$ cat config.mk
export PLATFORM = asap7
export DESIGN_NAME = minmax_stream
export DESIGN_NICKNAME = d
export VERILOG_FILES = /design/src/rtl/minmax_stream.sv
export SDC_FILE = /design/constraint.sdc
export NUM_CORES = 1
export LEC_CHECK = 0
export ABC_AREA = 1
export BUFFER_PORTS_ARGS = -buffer_cell BUFx2_ASAP7_75t_R
export CORE_MARGIN = 2.5
export CORE_UTILIZATION = 45
export CORNER = TC
export DETAILED_ROUTE_END_ITERATION = 8
export GPL_TIMING_DRIVEN = 0
export MAX_ROUTING_LAYER = M5
export PLACE_DENSITY = 0.64
export SLEW_MARGIN = 10
export SYNTH_ARGS = -nofsm -noshare
export SYNTH_HDL_FRONTEND = slang
export SYNTH_SLANG_ARGS = --single-unit
$ cat constraint.sdc
# times in ps, capacitances in fF
create_clock -name clk -period 285 [get_ports clk]
set_input_delay 57 -clock clk [delete_from_list [all_inputs] [get_ports clk]]
set_output_delay 57 -clock clk [all_outputs]
set_load 1 [all_outputs]
$ cat src/rtl/minmax_stream.sv
// ---------------------------------------------------------------------------
// minmax_stream
//   Streaming min/max finder. Values arrive one per accepted beat on a
//   valid/ready input. When a frame closes, the block presents the frame's
//   min or max on a valid/ready output, together with the winner's in-frame
//   position and the number of beats in the frame. A frame closes on the beat
//   carrying in_last, or on the NI-th beat, whichever comes first.
//
// Parameters
//   W        data width
//   NI       max beats per frame (>= 2)
//   IDXW     index width
//   OUT_CFG  0 = value + index, 1 = value only (out_index tied to 0)
//   MM_CFG   0 = min/max chosen per frame by min_max_sel, 1 = min, 2 = max
//
// Ports
//   clk          clock, rising edge
//   rst          synchronous active-high reset
//   min_max_sel  0 = min, 1 = max; sampled on the first beat (MM_CFG = 0)
//   in_valid     input beat valid
//   in_ready     block can accept a beat
//   in_data      input value
//   in_last      final beat of the frame
//   out_valid    result valid
//   out_ready    downstream accepts the result
//   out_result   frame min/max
//   out_index    0-based beat position of the winner
//   out_count    beats in the frame (1..NI)
// ---------------------------------------------------------------------------
module minmax_stream #(
  parameter int W       = 5,
  parameter int NI      = 64,
  parameter int IDXW    = $clog2(NI),
  parameter int OUT_CFG = 1,
  parameter int MM_CFG  = 1
) (
  input  logic            clk,
  input  logic            rst,
  input  logic            min_max_sel,
  input  logic            in_valid,
  output logic            in_ready,
  input  logic [W-1:0]    in_data,
  input  logic            in_last,
  output logic            out_valid,
  input  logic            out_ready,
  output logic [W-1:0]    out_result,
  output logic [IDXW-1:0] out_index,
  output logic [IDXW:0]   out_count
);

  localparam logic [1:0] S_IDLE = 2'd0;
  localparam logic [1:0] S_ACC  = 2'd1;
  localparam logic [1:0] S_HOLD = 2'd2;

  localparam logic [IDXW:0] CNT_ONE = (IDXW+1)'(1);
  localparam logic [IDXW:0] CNT_MAX = (IDXW+1)'(NI);

  logic [1:0]    state;
  logic [W-1:0]  best;      // running winner of the open frame
  logic [IDXW:0] cnt;       // beats accepted so far in the open frame
  logic          sel_q;     // min_max_sel latched on the first beat

  logic          beat;
  logic          first;
  logic          eff_sel;
  logic          replace;
  logic          close;
  logic [W-1:0]  nxt_best;
  logic [IDXW:0] nxt_cnt;

  assign in_ready  = (state != S_HOLD);
  assign out_valid = (state == S_HOLD);
  assign beat      = in_valid & in_ready;
  assign first     = (state == S_IDLE);

  always_comb begin
    // NOTE: every signal gets a default before any branch so no latch is inferred.
    eff_sel  = sel_q;
    replace  = 1'b1;
    if (MM_CFG == 1)      eff_sel = 1'b0;
    else if (MM_CFG == 2) eff_sel = 1'b1;
    else if (first)       eff_sel = min_max_sel;

    // Strict compare keeps the earlier beat on a tie.
    if (!first) replace = eff_sel ? (in_data > best) : (in_data < best);

    nxt_best = replace ? in_data : best;
    nxt_cnt  = first ? CNT_ONE : cnt + CNT_ONE;
    close    = in_last | (nxt_cnt == CNT_MAX);
  end

  always_ff @(posedge clk) begin
    // NOTE: the datapath registers are reset as well, because the outputs
    // must read 0 after reset, not just after the first frame.
    if (rst) begin
      state      <= S_IDLE;
      best       <= '0;
      cnt        <= '0;
      sel_q      <= 1'b0;
      out_result <= '0;
      out_count  <= '0;
    end else begin
      // NOTE: non-blocking assignments, so every register samples pre-edge values.
      case (state)
        S_IDLE, S_ACC: begin
          if (beat) begin
            best <= nxt_best;
            cnt  <= nxt_cnt;
            if (first) sel_q <= min_max_sel;
            if (close) begin
              state      <= S_HOLD;
              out_result <= nxt_best;
              out_count  <= nxt_cnt;
            end else begin
              state <= S_ACC;
            end
          end
        end
        S_HOLD: begin
          if (out_ready) state <= S_IDLE;
        end
        default: state <= S_IDLE;
      endcase
    end
  end

  if (OUT_CFG == 0) begin : g_index
    logic [IDXW-1:0] best_idx;
    logic [IDXW-1:0] nxt_idx;

    // The incoming beat's position equals the count before it; cnt < NI here.
    always_comb begin
      nxt_idx = best_idx;
      if (first)        nxt_idx = '0;
      else if (replace) nxt_idx = cnt[IDXW-1:0];
    end

    always_ff @(posedge clk) begin
      if (rst) begin
        best_idx  <= '0;
        out_index <= '0;
      end else if (beat) begin
        best_idx <= nxt_idx;
        if (close) out_index <= nxt_idx;
      end
    end
  end else begin : g_no_index
    assign out_index = '0;
  end

endmodule

# After elaboration in Yosys (flattened, before gate mapping)
# Cells that the tools add are included.
# classes
n_addsub,1
multipliers,0
n_div,0
order_cmp,1
eq_ne,6
shift,0
n_mux,7
bitwise,2
n_reduce_logical,5
# op_table
op,count
$add 7x1->7 const B,1
$eq 7x7->1 const B,1
$mux 7,1
$mux 2,3
$lt 5x5->1,1
$mux 5,1
$ne 2x2->1 const B,2
$pmux 2 s2,1
$reduce_and 2->1,2
$reduce_and 3->1,1
$eq 2x1->1 const B,1
$eq 2x2->1 const B,1
$logic_not 2->1,1
$ne 2x1->1 const B,1
$reduce_or 2->1,1
$and 1x1->1,1
$mux 1,1
$or 1x1->1,1
# word_totals
ff_bits,26
latchBits,0
ram_bits,0
romBits,0
in_bits,11
output_inout_bits,20
n_memories,0

# Logic depth before layout (Yosys ltp)
# Gate-level depths: netlist of run 1.
# depth
ltp_word,7
mapped_depth,8
depth_no_buf,7

# Least setup slack after synthesis of run 1
# OpenSTA, ideal clock, no wires.
# synth_timing
path_kind,reg-to-reg
start,register state[1]
end,register out_count[1]
setup_ps,20.5
arrival_ps,219.2
required_ps,264.5
slack_ps,45.3
path_stages_with_launch,9
n_path_buf,1
synth_period_minus_slack_ps,239.7
cell_sequence,DFFHQNx1 > NAND2x2 > INVx5 > AOI21x1 > AOI21x1 > NOR2x2 > BUFx12f > NOR2x1 > NOR2x2
# synth_between
elab_chain_cells,5
# synth_lines
item,line,source
start: declaration,58,logic [1:0] state;
start signal: assignment,96,state <= S_IDLE;
start signal: assignment,111,state <= S_HOLD;
start signal: assignment,115,state <= S_ACC;
$logic_not 2->1,"74, 104",
$mux 7,88,nxt_cnt = first ? CNT_ONE : cnt + CNT_ONE;
$eq 7x7->1,89,close = in_last | (nxt_cnt == CNT_MAX);
$or 1x1->1,89,
$reduce_and 3->1 (no source line),-,
end signal: assignment,113,out_count <= nxt_cnt;
end: declaration,48,output logic [IDXW:0] out_count
# Several ways; a longest one is shown, not always the timed one.
# A chain may end at the register's enable or synchronous reset.

# Final worst setup path of run 1
# layout_timing
start,register state[1]
end,register out_result[1]
# layout_between
elab_chain_cells,5
# layout_lines
item,line,source
$logic_not 2->1,"74, 104",
$mux 7,88,
$eq 7x7->1,89,
$or 1x1->1,89,
$reduce_and 3->1 (no source line),-,
end signal: assignment,112,out_result <= nxt_best;
end: declaration,46,"output logic [W-1:0] out_result,"
# Several ways; a longest one is shown, not always the timed one.

==> results of run 1 <==
-- metal layers --
layer / GRT usage / part of all wire / up-vias
M7: - / 0 / -
M1: - / - / 688
M6: - / 0 / 0
M5: 0.0120 / 0.045 / 0
M4: 0.0165 / 0.093 / 17
M2: 0.0947 / 0.46 / 838
M3: 0.0580 / 0.39 / 67
-- sequential cells by signal (all words and copies together) (netlist names) --
register and count:
cnt 7, best 5, out_count 7, state 2, out_result 5
-- placed cells by master, fill, tap and decap left out --
master | Yosys | final
BUFx2 | 12 | 36
INVx1 | 32 | 32
DFFHQNx1 | 26 | 26
NAND2x1 | 20 | 20
OAI21x1 | 19 | 19
AOI21x1 | 19 | 19
NOR2x1 | 16 | 16
OA21x2 | 14 | 14
NOR2x2 | 11 | 11
AO21x1 | 8 | 8
NAND3x1 | 6 | 6
TIELOx1 | 1 | 6
AND2x2 | 3 | 3
OAI22x1 | 2 | 2
AND3x1 | 2 | 2
BUFx3 | 1 | 1
NOR3x1 | 1 | 1
NAND2x2 | 1 | 1
AOI22x1 | 1 | 1
NAND3x2 | 1 | 1
INVx5 | 1 | 1
XOR2x2 | 1 | 1
BUFx12f | 1 | 1
BUFx6f | 1 | 1
OR3x1 | 1 | 1
OA211x2 | 1 | 1
BUFx4f | 0 | 1
-- metrics by stage --
| step | hold slack (ps) | instance area, um^2 | std cells | power (mW) |
|---|---|---|---|---|
| 6_report | 24.2 | 28.2 | 284 | 0.253 |
| 5_1_grt | 23.5 | 28.2 | 284 | 0.264 |
| 4_1_cts | 23.9 | 28.2 | 284 | 0.255 |
| 2_1_floorplan | 71.2 | 24.8 | 207 | 0.195 |
| 3_3_place_gp | 69.6 | 27.9 | 280 | 0.208 |
| 3_5_place_dp | 69.8 | 27.9 | 280 | 0.208 |
-- final cells by class --
class / instances / area [um^2] / area share
buffer: 15 / 1.37 / 0.0486
clock buffer: 4 / 0.335 / 0.0119
inverter: 33 / 1.50 / 0.0532
multi-input combinational: 127 / 14.1 / 0.500
sequential: 26 / 7.58 / 0.269
tap: 52 / 1.52 / 0.0537
tie: 6 / 0.262 / 0.00930
timing repair buffer: 21 / 1.53 / 0.0543
-- worst reg2reg max path: cells and delay by family (launching register included) --
kind	cells	stage delay, ps
AOI/OAI and AO/OA	4	100
DFF	1	80
and+or+nand+nor	2	54
buffers and inverters	1	17
-- cell families after synthesis --
kind of cell,Yosys count
simple gates,62
compound gates,64
flops,26
other cells,1
buf+inv,48
xor+xnor,1
-- worst max path at each step --
| stage | from | endpoint | slack, ps | cells after the start |
|---|---|---|---|---|
| 6_report | state[1] | out_result[1] | 22 | 7 |
| 3_5_place_dp | state[1] | out_count[2] | 27 | 8 |
| 3_3_place_gp | state[1] | out_count[3] | 25 | 8 |
| 2_1_floorplan | state[1] | out_count[1] | 45 | 8 |
| 4_1_cts | state[1] | out_result[1] | 22 | 7 |
| 5_1_grt | state[1] | out_count[0] | 10 | 8 |
-- power by group --
part	switching, mW	total [mW]	internal [mW]
clock network	0.0325	0.0499	0.0173
registers	0.00630	0.123	0.117
logic	0.0474	0.0795	0.0320
==> results.ini, run 1 <==
[route]
first_pass_iters = 2
drt_iter0_markers = 28
drc = 0
vias = 1610
wl_m4_um = 41
ant_nets = 0
wl_m2_um = 205
wl_m3_um = 174
drt-total-wl_um = 442
wl_per_cell_um = 1.56
via_per_inst = 5.67

[floorplanning]
start_util = 0.477
die_x_um = 12.4
dieArea_um2 = 154
row_count = 26
core-area_um2 = 51.6
die_h_um = 12.4
pin_count = 31

[critical_path]
reg2reg_slack_ps = 22
r2r-start = state[1]
cp.arrival_ps = 302
cp-start-kind = register
critPathMaxStageDelay_ps = 80
critPathSlowestCell = DFFHQNx1
critical_path.top_delay_family = compound AO/OA/AOI/OAI gates
worstPathCellList = NAND2x2 -> OAI21x1 -> INVx1 -> OAI21x1 -> OAI21x1 -> AOI21x1 -> NOR2x2
cp.required_ps = 325
crit_buf_inv = 1
crit_type = reg2reg
cp_common_cell = OAI21x1
cp-end-kind = register
path_max_fanout = 7
timing.rr.end = out_result[1]
r2r_cells = 7

[synthesis]
synth-simple-area-share = 0.278
synth_fa_ha_area_frac = 0
yosysSeqAreaShare = 0.308
synth_xor_xnor_area_share = 0.00652
yosys.cell_count.top_type = INVx1
synth_cell_types = 26
synthesis.area_um2 = 24.6
synthTopCellsByCount = 32 x INVx1, 26 x DFFHQNx1, 20 x NAND2x1
synth_comb_area_leader = compound AO/OA/AOI/OAI gates
synth_top_flop_cell = DFFHQNx1
synthesis.yosys.warnings = 1
syn_avg_cell_area_um2 = 0.122
ys_ff_latch = 26
synth_top_area_frac = 0.308
async_flop_share = 0
synth_cells = 202
synth_top_cells_by_area = DFFHQNx1 31%, AOI21x1 9.0%, OAI21x1 9.0%
synth_compound_area_frac = 0.289
yosysTopAreaCell = DFFHQNx1

[timing]
hold_viol_final = 0
setup_violations = 0
fmax_mhz = 3810
skew_ps = 5.26
min_period_over_period = 0.921
postLayoutSetupSlackWorst_ps = 22.4
rsz0062_at_grt = no
worstMarginPinSlew_ps = 80.3
fin_setup_tns_ps = 0
min_period_ps = 263
relSlewSlack = 0.749
drv_slew = 0

[clock_network]
cts_resized = 0
ctsHoldBuffers = 0
clk_pin_slew_ps = 45
clk_latency_ps = 52
cts_tree = built
cts_root_buffer = BUFx2
cts_buffers = 3
cts_max_level = 1
cts_setup_buffers = 0
clockBufferDepth = 2
clock-sinks = 26

[grt]
grt_max_degree = 15
grt_pass1_wl_um = 731
grt_overflow = 0
first_global_vias = 1450
grtUsageTotal = 0.0480

[place]
port_buffers = 21
gp_congestion = 0.537
dp_hpwl_um = 363
place_ws_ps = 27.0

[pwr]
ir_worst_vdd_uv = 2000
p_per_area_mw_per_mm2 = 8960
p_leak_nw = 21.9

[hold_path]
hp-start = rst
min_path_cells = 2
min_to = out_count[0]
hold_class = in2reg

[job]
drv_cap = 0

[cells_and_area]
nNetsFinal = 244
drive_above_1_share = 0.315
final_util = 0.547
antenna_cells = 0
nFillCells = 291
syn_to_final_growth_pct = 14.6

[outcome]
status = completed

Power figures use the tool's default switching activity.
==> inputs of run 2 (changes only) <==
--- a/config.mk
+++ b/config.mk
@@ -5,7 +5,6 @@
 export SDC_FILE = /design/constraint.sdc
 export NUM_CORES = 1
 export LEC_CHECK = 0
-export ABC_AREA = 1
 export BUFFER_PORTS_ARGS = -buffer_cell BUFx2_ASAP7_75t_R
 export CORE_MARGIN = 2.5
 export CORE_UTILIZATION = 45
@@ -13,7 +12,7 @@
 export DETAILED_ROUTE_END_ITERATION = 8
 export GPL_TIMING_DRIVEN = 0
 export MAX_ROUTING_LAYER = M5
-export PLACE_DENSITY = 0.64
+export PLACE_DENSITY = 0.66
 export SLEW_MARGIN = 10
 export SYNTH_ARGS = -nofsm -noshare
 export SYNTH_HDL_FRONTEND = slang
==> run 2 against run 1 <==
Compared with the run above:
- global-route usage shrank 0.21 points
- via count down 15%
- design area is 16% lower
- clock power decreased by 6.8%
- count of clock-buffer cells in the layout fell by 1
- synthesized cell count fell by 27%
- non-clock buffer count grew 3
- hold slack worse by 3.9 ps
- area after synthesis is 19% lower
- critical path type unchanged
- largest power group unchanged
==> results.ini, run 2 <==
[clock_network]
clockBufferDepth = 2
cts_tree = built
clk_latency_ps = 53
cts_buffers = 3
clock-sinks = 26
ctsHoldBuffers = 0
cts_max_level = 1
cts_root_buffer = BUFx2
clk_pin_slew_ps = 49

[synthesis]
synth_top_flop_cell = DFFHQNx1
synthTopCellsByCount = 26 x DFFHQNx1, 19 x INVx1, 18 x NAND2x1
synth_cells = 148
syn_avg_cell_area_um2 = 0.135
synth_top_cells_by_area = DFFHQNx1 38%, NAND2x1 7.9%, AOI221x1 7.2%
synth_top_area_frac = 0.380
yosysTopAreaCell = DFFHQNx1
async_flop_share = 0
ys_ff_latch = 26
synthesis.yosys.warnings = 1
yosys.cell_count.top_type = DFFHQNx1
yosysSeqAreaShare = 0.380
synth_cell_types = 30
synthesis.area_um2 = 19.9

[grt]
grtUsagem3 = 0.0601
first_global_vias = 1266
grt_overflow = 0
grt_max_degree = 16
grt_pass1_wl_um = 623
top_usage_layer = M2
grt.m2_usage = 0.0780
grt_use_m4 = 0.0238
grtUsageTotal = 0.0458

[pwr]
p_sw_mw = 0.0688
p_leak_nw = 18.9
p_per_area_mw_per_mm2 = 9420
swShare = 0.306
ir_worst_vdd_uv = 3380
pwr-share-clk = 0.207
intPower_mw = 0.156
seq_power_share = 0.550
combPwrFrac = 0.243

[cells_and_area]
syn_to_final_growth_pct = 19.6
drive_above_1_share = 0.418
top_regs = cnt (7), out_count (7)
antenna_cells = 0
mostFrequentLayoutCell = BUFx2
design_area_um2 = 23.8
nNetsFinal = 194
nFillCells = 219
final_cell_mix = 36 x BUFx2, 26 x DFFHQNx1, 19 x INVx1
multi_input_comb_area_um2 = 10.5
final_util = 0.583
stdcell_count = 228
regArea_um2 = 7.58

[route]
vias = 1367
wl_m3_um = 163
wl_m4_um = 48
first_pass_iters = 2
via_per_inst = 6.00
wl_per_cell_um = 1.72
drc = 0
drt-total-wl_um = 393
drt_iter0_markers = 48
ant_nets = 0
wl_m2_um = 162

[critical_path]
critPathSlowestCell = DFFHQNx1
crit_type = reg2reg
cp.arrival_ps = 329
critical_path.top_delay_family = simple AND/OR/NAND/NOR gates
cp-end-kind = register
path_max_fanout = 7
crit_buf_inv = 1
worstPathCellList = OR5x1 -> OR4x1 -> AO21x1 -> BUFx3 -> OR3x1 -> OA211x2
critPathMaxStageDelay_ps = 70
cp-start-kind = register
r2r_cells = 6
cp.required_ps = 338
worst-path-stages = 6

[outcome]
status = completed

[floorplanning]
start_util = 0.487
die_h_um = 11.7
row_count = 23
core-area_um2 = 40.9
dieArea_um2 = 136
pin_count = 31
die_x_um = 11.7

[timing]
drv_slew = 0
fmax_mhz = 3630
skew_ps = 6.83
hold_viol_final = 0
worstMarginPinSlew_ps = 56.6
min_period_ps = 276
hold_ws_ps = 20.3
rsz0062_at_grt = no
setup_violations = 0
fin_setup_tns_ps = 0
relSlewSlack = 0.823
min_period_over_period = 0.968

[hold_path]
min_path_cells = 3
hold_class = in2reg

[place]
placed_cells = 221
gp_congestion = 0.535
postPlaceCellArea_um2 = 23.1
dp_hpwl_um = 313
port_buffers = 22

[job]
drv_cap = 0

-- run 2: cell count changes after synthesis, moves of 10 or more --
| cell | delta |
|---|---|
| OA211x2 | +10 |
| NOR2x1 | -13 |
| AOI21x1 | -16 |
| OAI21x1 | -17 |
| NOR2x2 | -11 |
| INVx1 | -13 |
-- run 2: worst paths after layout --
kind                                     end    startpoint  slack [ps]
worst max register to register  out_count[0]        cnt[4]           9
worst min-delay path                state[1]     out_ready          20
worst max-delay path            out_count[0]        cnt[4]           9
worst min register to register  out_count[4]  out_count[4]          57
-- run 2: cell families after synthesis --
logic type      count (synthesis)  synth area share
xor+xnor                        3            0.0241
other cells                     1           0.00219
buf+inv                        33            0.0980
flops                          26             0.380
simple gates                   41             0.188
compound gates                 44             0.307
-- run 2: worst register-to-register path, stage delays in order, from the launching register on --
cell      delay (ps)
DFFHQNx1          70
OR5x1             56
OR4x1             39
AO21x1            23
BUFx3             25
OR3x1             30
OA211x2           35
-- run 2: layout make-up --
class / count / area share
multi-input combinational: 88 / 0.440
tie: 6 / 0.0110
clock buffer: 3 / 0.00917
buffer: 14 / 0.0495
timing repair buffer: 25 / 0.0783
sequential: 26 / 0.318
inverter: 19 / 0.0349
clock inverter: 1 / 0.00306
tap: 46 / 0.0563
-- run 2: power by group through the flow --
stage / clock network (mW) / logic (mW) / registers [mW]
floorplan: 0 / 0.0418 / 0.128
global placement: 0 / 0.0526 / 0.129
detailed placement: 0 / 0.0530 / 0.129
CTS: 0.0474 / 0.0541 / 0.124
global route: 0.0499 / 0.0581 / 0.124
finish: 0.0465 / 0.0545 / 0.124
-- run 2: repair_timing --
action | CTS | global route
setup endpoints to repair | 14 | 10
setup buffers | 3 | 0
resized for setup | 1 | 2
pin swaps | 2 | 1
-- run 2: routing by layer --
layer,up-vias,part of all wire
M2,724,0.41
M7,-,0
M5,0,0.046
M6,0,0
M1,570,-
M3,56,0.41
M4,17,0.12
-- run 2: per-stage QoR --
step | setup WS [ps] | power (mW)
after CTS | 2.27 | 0.225
after global placement | -15.6 | 0.181
after floorplan | -3.36 | 0.170
after detailed placement | -16.3 | 0.182
final | 9.18 | 0.225
after global routing | 0.982 | 0.232
==> inputs of run 3 (changes only) <==
--- a/config.mk
+++ b/config.mk
@@ -7,12 +7,12 @@
 export LEC_CHECK = 0
 export BUFFER_PORTS_ARGS = -buffer_cell BUFx2_ASAP7_75t_R
 export CORE_MARGIN = 2.5
-export CORE_UTILIZATION = 45
+export CORE_UTILIZATION = 50
 export CORNER = TC
 export DETAILED_ROUTE_END_ITERATION = 8
 export GPL_TIMING_DRIVEN = 0
 export MAX_ROUTING_LAYER = M5
-export PLACE_DENSITY = 0.66
+export PLACE_DENSITY = 0.72
 export SLEW_MARGIN = 10
 export SYNTH_ARGS = -nofsm -noshare
 export SYNTH_HDL_FRONTEND = slang
==> run 3 against run 2 <==
Compared with the run above:
- setup slack worse by 4.1 ps
- highest routed layer unchanged
- sequential power hardly changed
- first-iteration DRC count is 63% lower
==> results.ini, run 3 (synthesis results as in run 2) <==
[outcome]
status = completed

[route]
via_per_inst = 6.00
wl_m2_um = 134
wl_m3_um = 194
first_pass_iters = 2
drt_iter0_markers = 18
wl_per_cell_um = 1.68
vias = 1393
wl_m4_um = 42
ant_nets = 0
drc = 0
drt-total-wl_um = 389

[floorplanning]
dieArea_um2 = 128
row_count = 22
core-area_um2 = 37.2
pin_count = 31
die_x_um = 11.3
start_util = 0.536
die_h_um = 11.3

[pwr]
intPower_mw = 0.163
swShare = 0.294
combPwrFrac = 0.251
p_per_area_mw_per_mm2 = 9460
ir_worst_vdd_uv = 3200
p_sw_mw = 0.0679
pwr-share-clk = 0.215
p_leak_nw = 19.9
seq_power_share = 0.534

[critical_path]
cp.arrival_ps = 337
critPathMaxStageDelay_ps = 60
cp.required_ps = 342
cp-end-kind = register
crit_buf_inv = 2
critPathSlowestCell = DFFHQNx1
crit_start = cnt[0]
critical_path.top_delay_family = simple AND/OR/NAND/NOR gates
r2r-start = cnt[0]
path_max_fanout = 8
worstPathCellList = BUFx6f -> OR5x1 -> OR4x1 -> AO21x1 -> BUFx6f -> OR3x1 -> OA211x2
cp_common_cell = BUFx6f
cp-start-kind = register
crit_type = reg2reg

[place]
gp_congestion = 0.506
port_buffers = 22
postPlaceCellArea_um2 = 23.0
placed_cells = 219
dp_hpwl_um = 303

[grt]
grt_use_m4 = 0.0255
grt_max_degree = 15
top_usage_layer = M3
first_global_vias = 1368
grtUsageTotal = 0.0495
grt_overflow = 0
grtUsagem3 = 0.0771
grt.m2_usage = 0.0711
grt_pass1_wl_um = 630

[clock_network]
cts_root_buffer = BUFx2
clockBufferDepth = 2
clk_latency_ps = 50
cts_max_level = 1
cts_buffers = 3
clock-sinks = 26
ctsHoldBuffers = 0
clk_pin_slew_ps = 44
cts_tree = built

[timing]
rsz0062_at_grt = no
min_period_over_period = 0.982
setup_violations = 0
skew_ps = 4.80
drv_slew = 0
fin_setup_tns_ps = 0
hold_viol_final = 0
relSlewSlack = 0.830
min_period_ps = 280
fmax_mhz = 3570
worstMarginPinSlew_ps = 54.3

[cells_and_area]
stdcell_count = 232
nNetsFinal = 200
design_area_um2 = 24.4
antenna_cells = 0
top_regs = cnt (7), out_count (7)
drive_above_1_share = 0.436
syn_to_final_growth_pct = 22.5
final_cell_mix = 36 x BUFx2, 26 x DFFHQNx1, 19 x INVx1
mostFrequentLayoutCell = BUFx2

[hold_path]
hold_class = in2reg
hp-start = rst

[job]
drv_cap = 0

run 3: routing by layer:
layer | up-vias | part of all wire
M7 | - | 0
M1 | 582 | -
M6 | 0 | 0
M2 | 720 | 0.34
M3 | 70 | 0.50
M5 | 0 | 0.046
M4 | 21 | 0.11
run 3: what timing repair did:
| item | in CTS | in global routing |
|---|---|---|
| pin swaps | 2 | 2 |
| setup buffers | 3 | 5 |
| endpoints found under the setup margin | 13 | 7 |
| gates cloned | 0 | 1 |
| gates resized for setup | 2 | 3 |
run 3: cell type report:
type / instances / area, um^2
buffer: 14 / 1.24
clock buffer: 4 / 0.335
fill: 198 / 12.8
inverter: 19 / 0.831
multi-input combinational: 88 / 10.5
sequential: 26 / 7.58
tap: 44 / 1.28
tie: 6 / 0.262
timing repair buffer: 31 / 2.39
run 3: power by group through the flow:
stage | Sequential (mW) | Clock (mW) | Combinational [mW]
finish | 0.123 | 0.0497 | 0.0579
CTS | 0.124 | 0.0503 | 0.0544
floorplan | 0.128 | 0 | 0.0418
detailed placement | 0.129 | 0 | 0.0529
global route | 0.124 | 0.0529 | 0.0612
global placement | 0.129 | 0 | 0.0525
run 3: worst paths after layout:
path / cells past startpoint / endpoint / slack (ps)
setup / recovery: 7 / out_count[0] / 5
hold / removal: 2 / out_result[3] / 21
hold reg to reg: 1 / out_count[4] / 58
setup reg to reg: 7 / out_count[0] / 5
run 3: metrics by stage:
step | worst slack (ps) | utilization | total power, mW | hold WS, ps
finish | 5.07 | 0.656 | 0.231 | 21.1
global route | 0.958 | 0.656 | 0.238 | 20.3
CTS | 3.31 | 0.637 | 0.228 | 21.2
detailed placement | -17.6 | 0.619 | 0.182 | 58.2
global placement | -17.9 | 0.619 | 0.181 | 57.8
floorplan | -3.36 | - | 0.170 | 55.7
run 3: worst register-to-register path, stage delays in order (launching register included):
cell	delay [ps]
DFFHQNx1	60
BUFx6f	23
OR5x1	44
OR4x1	44
AO21x1	26
BUFx6f	22
OR3x1	30
OA211x2	36
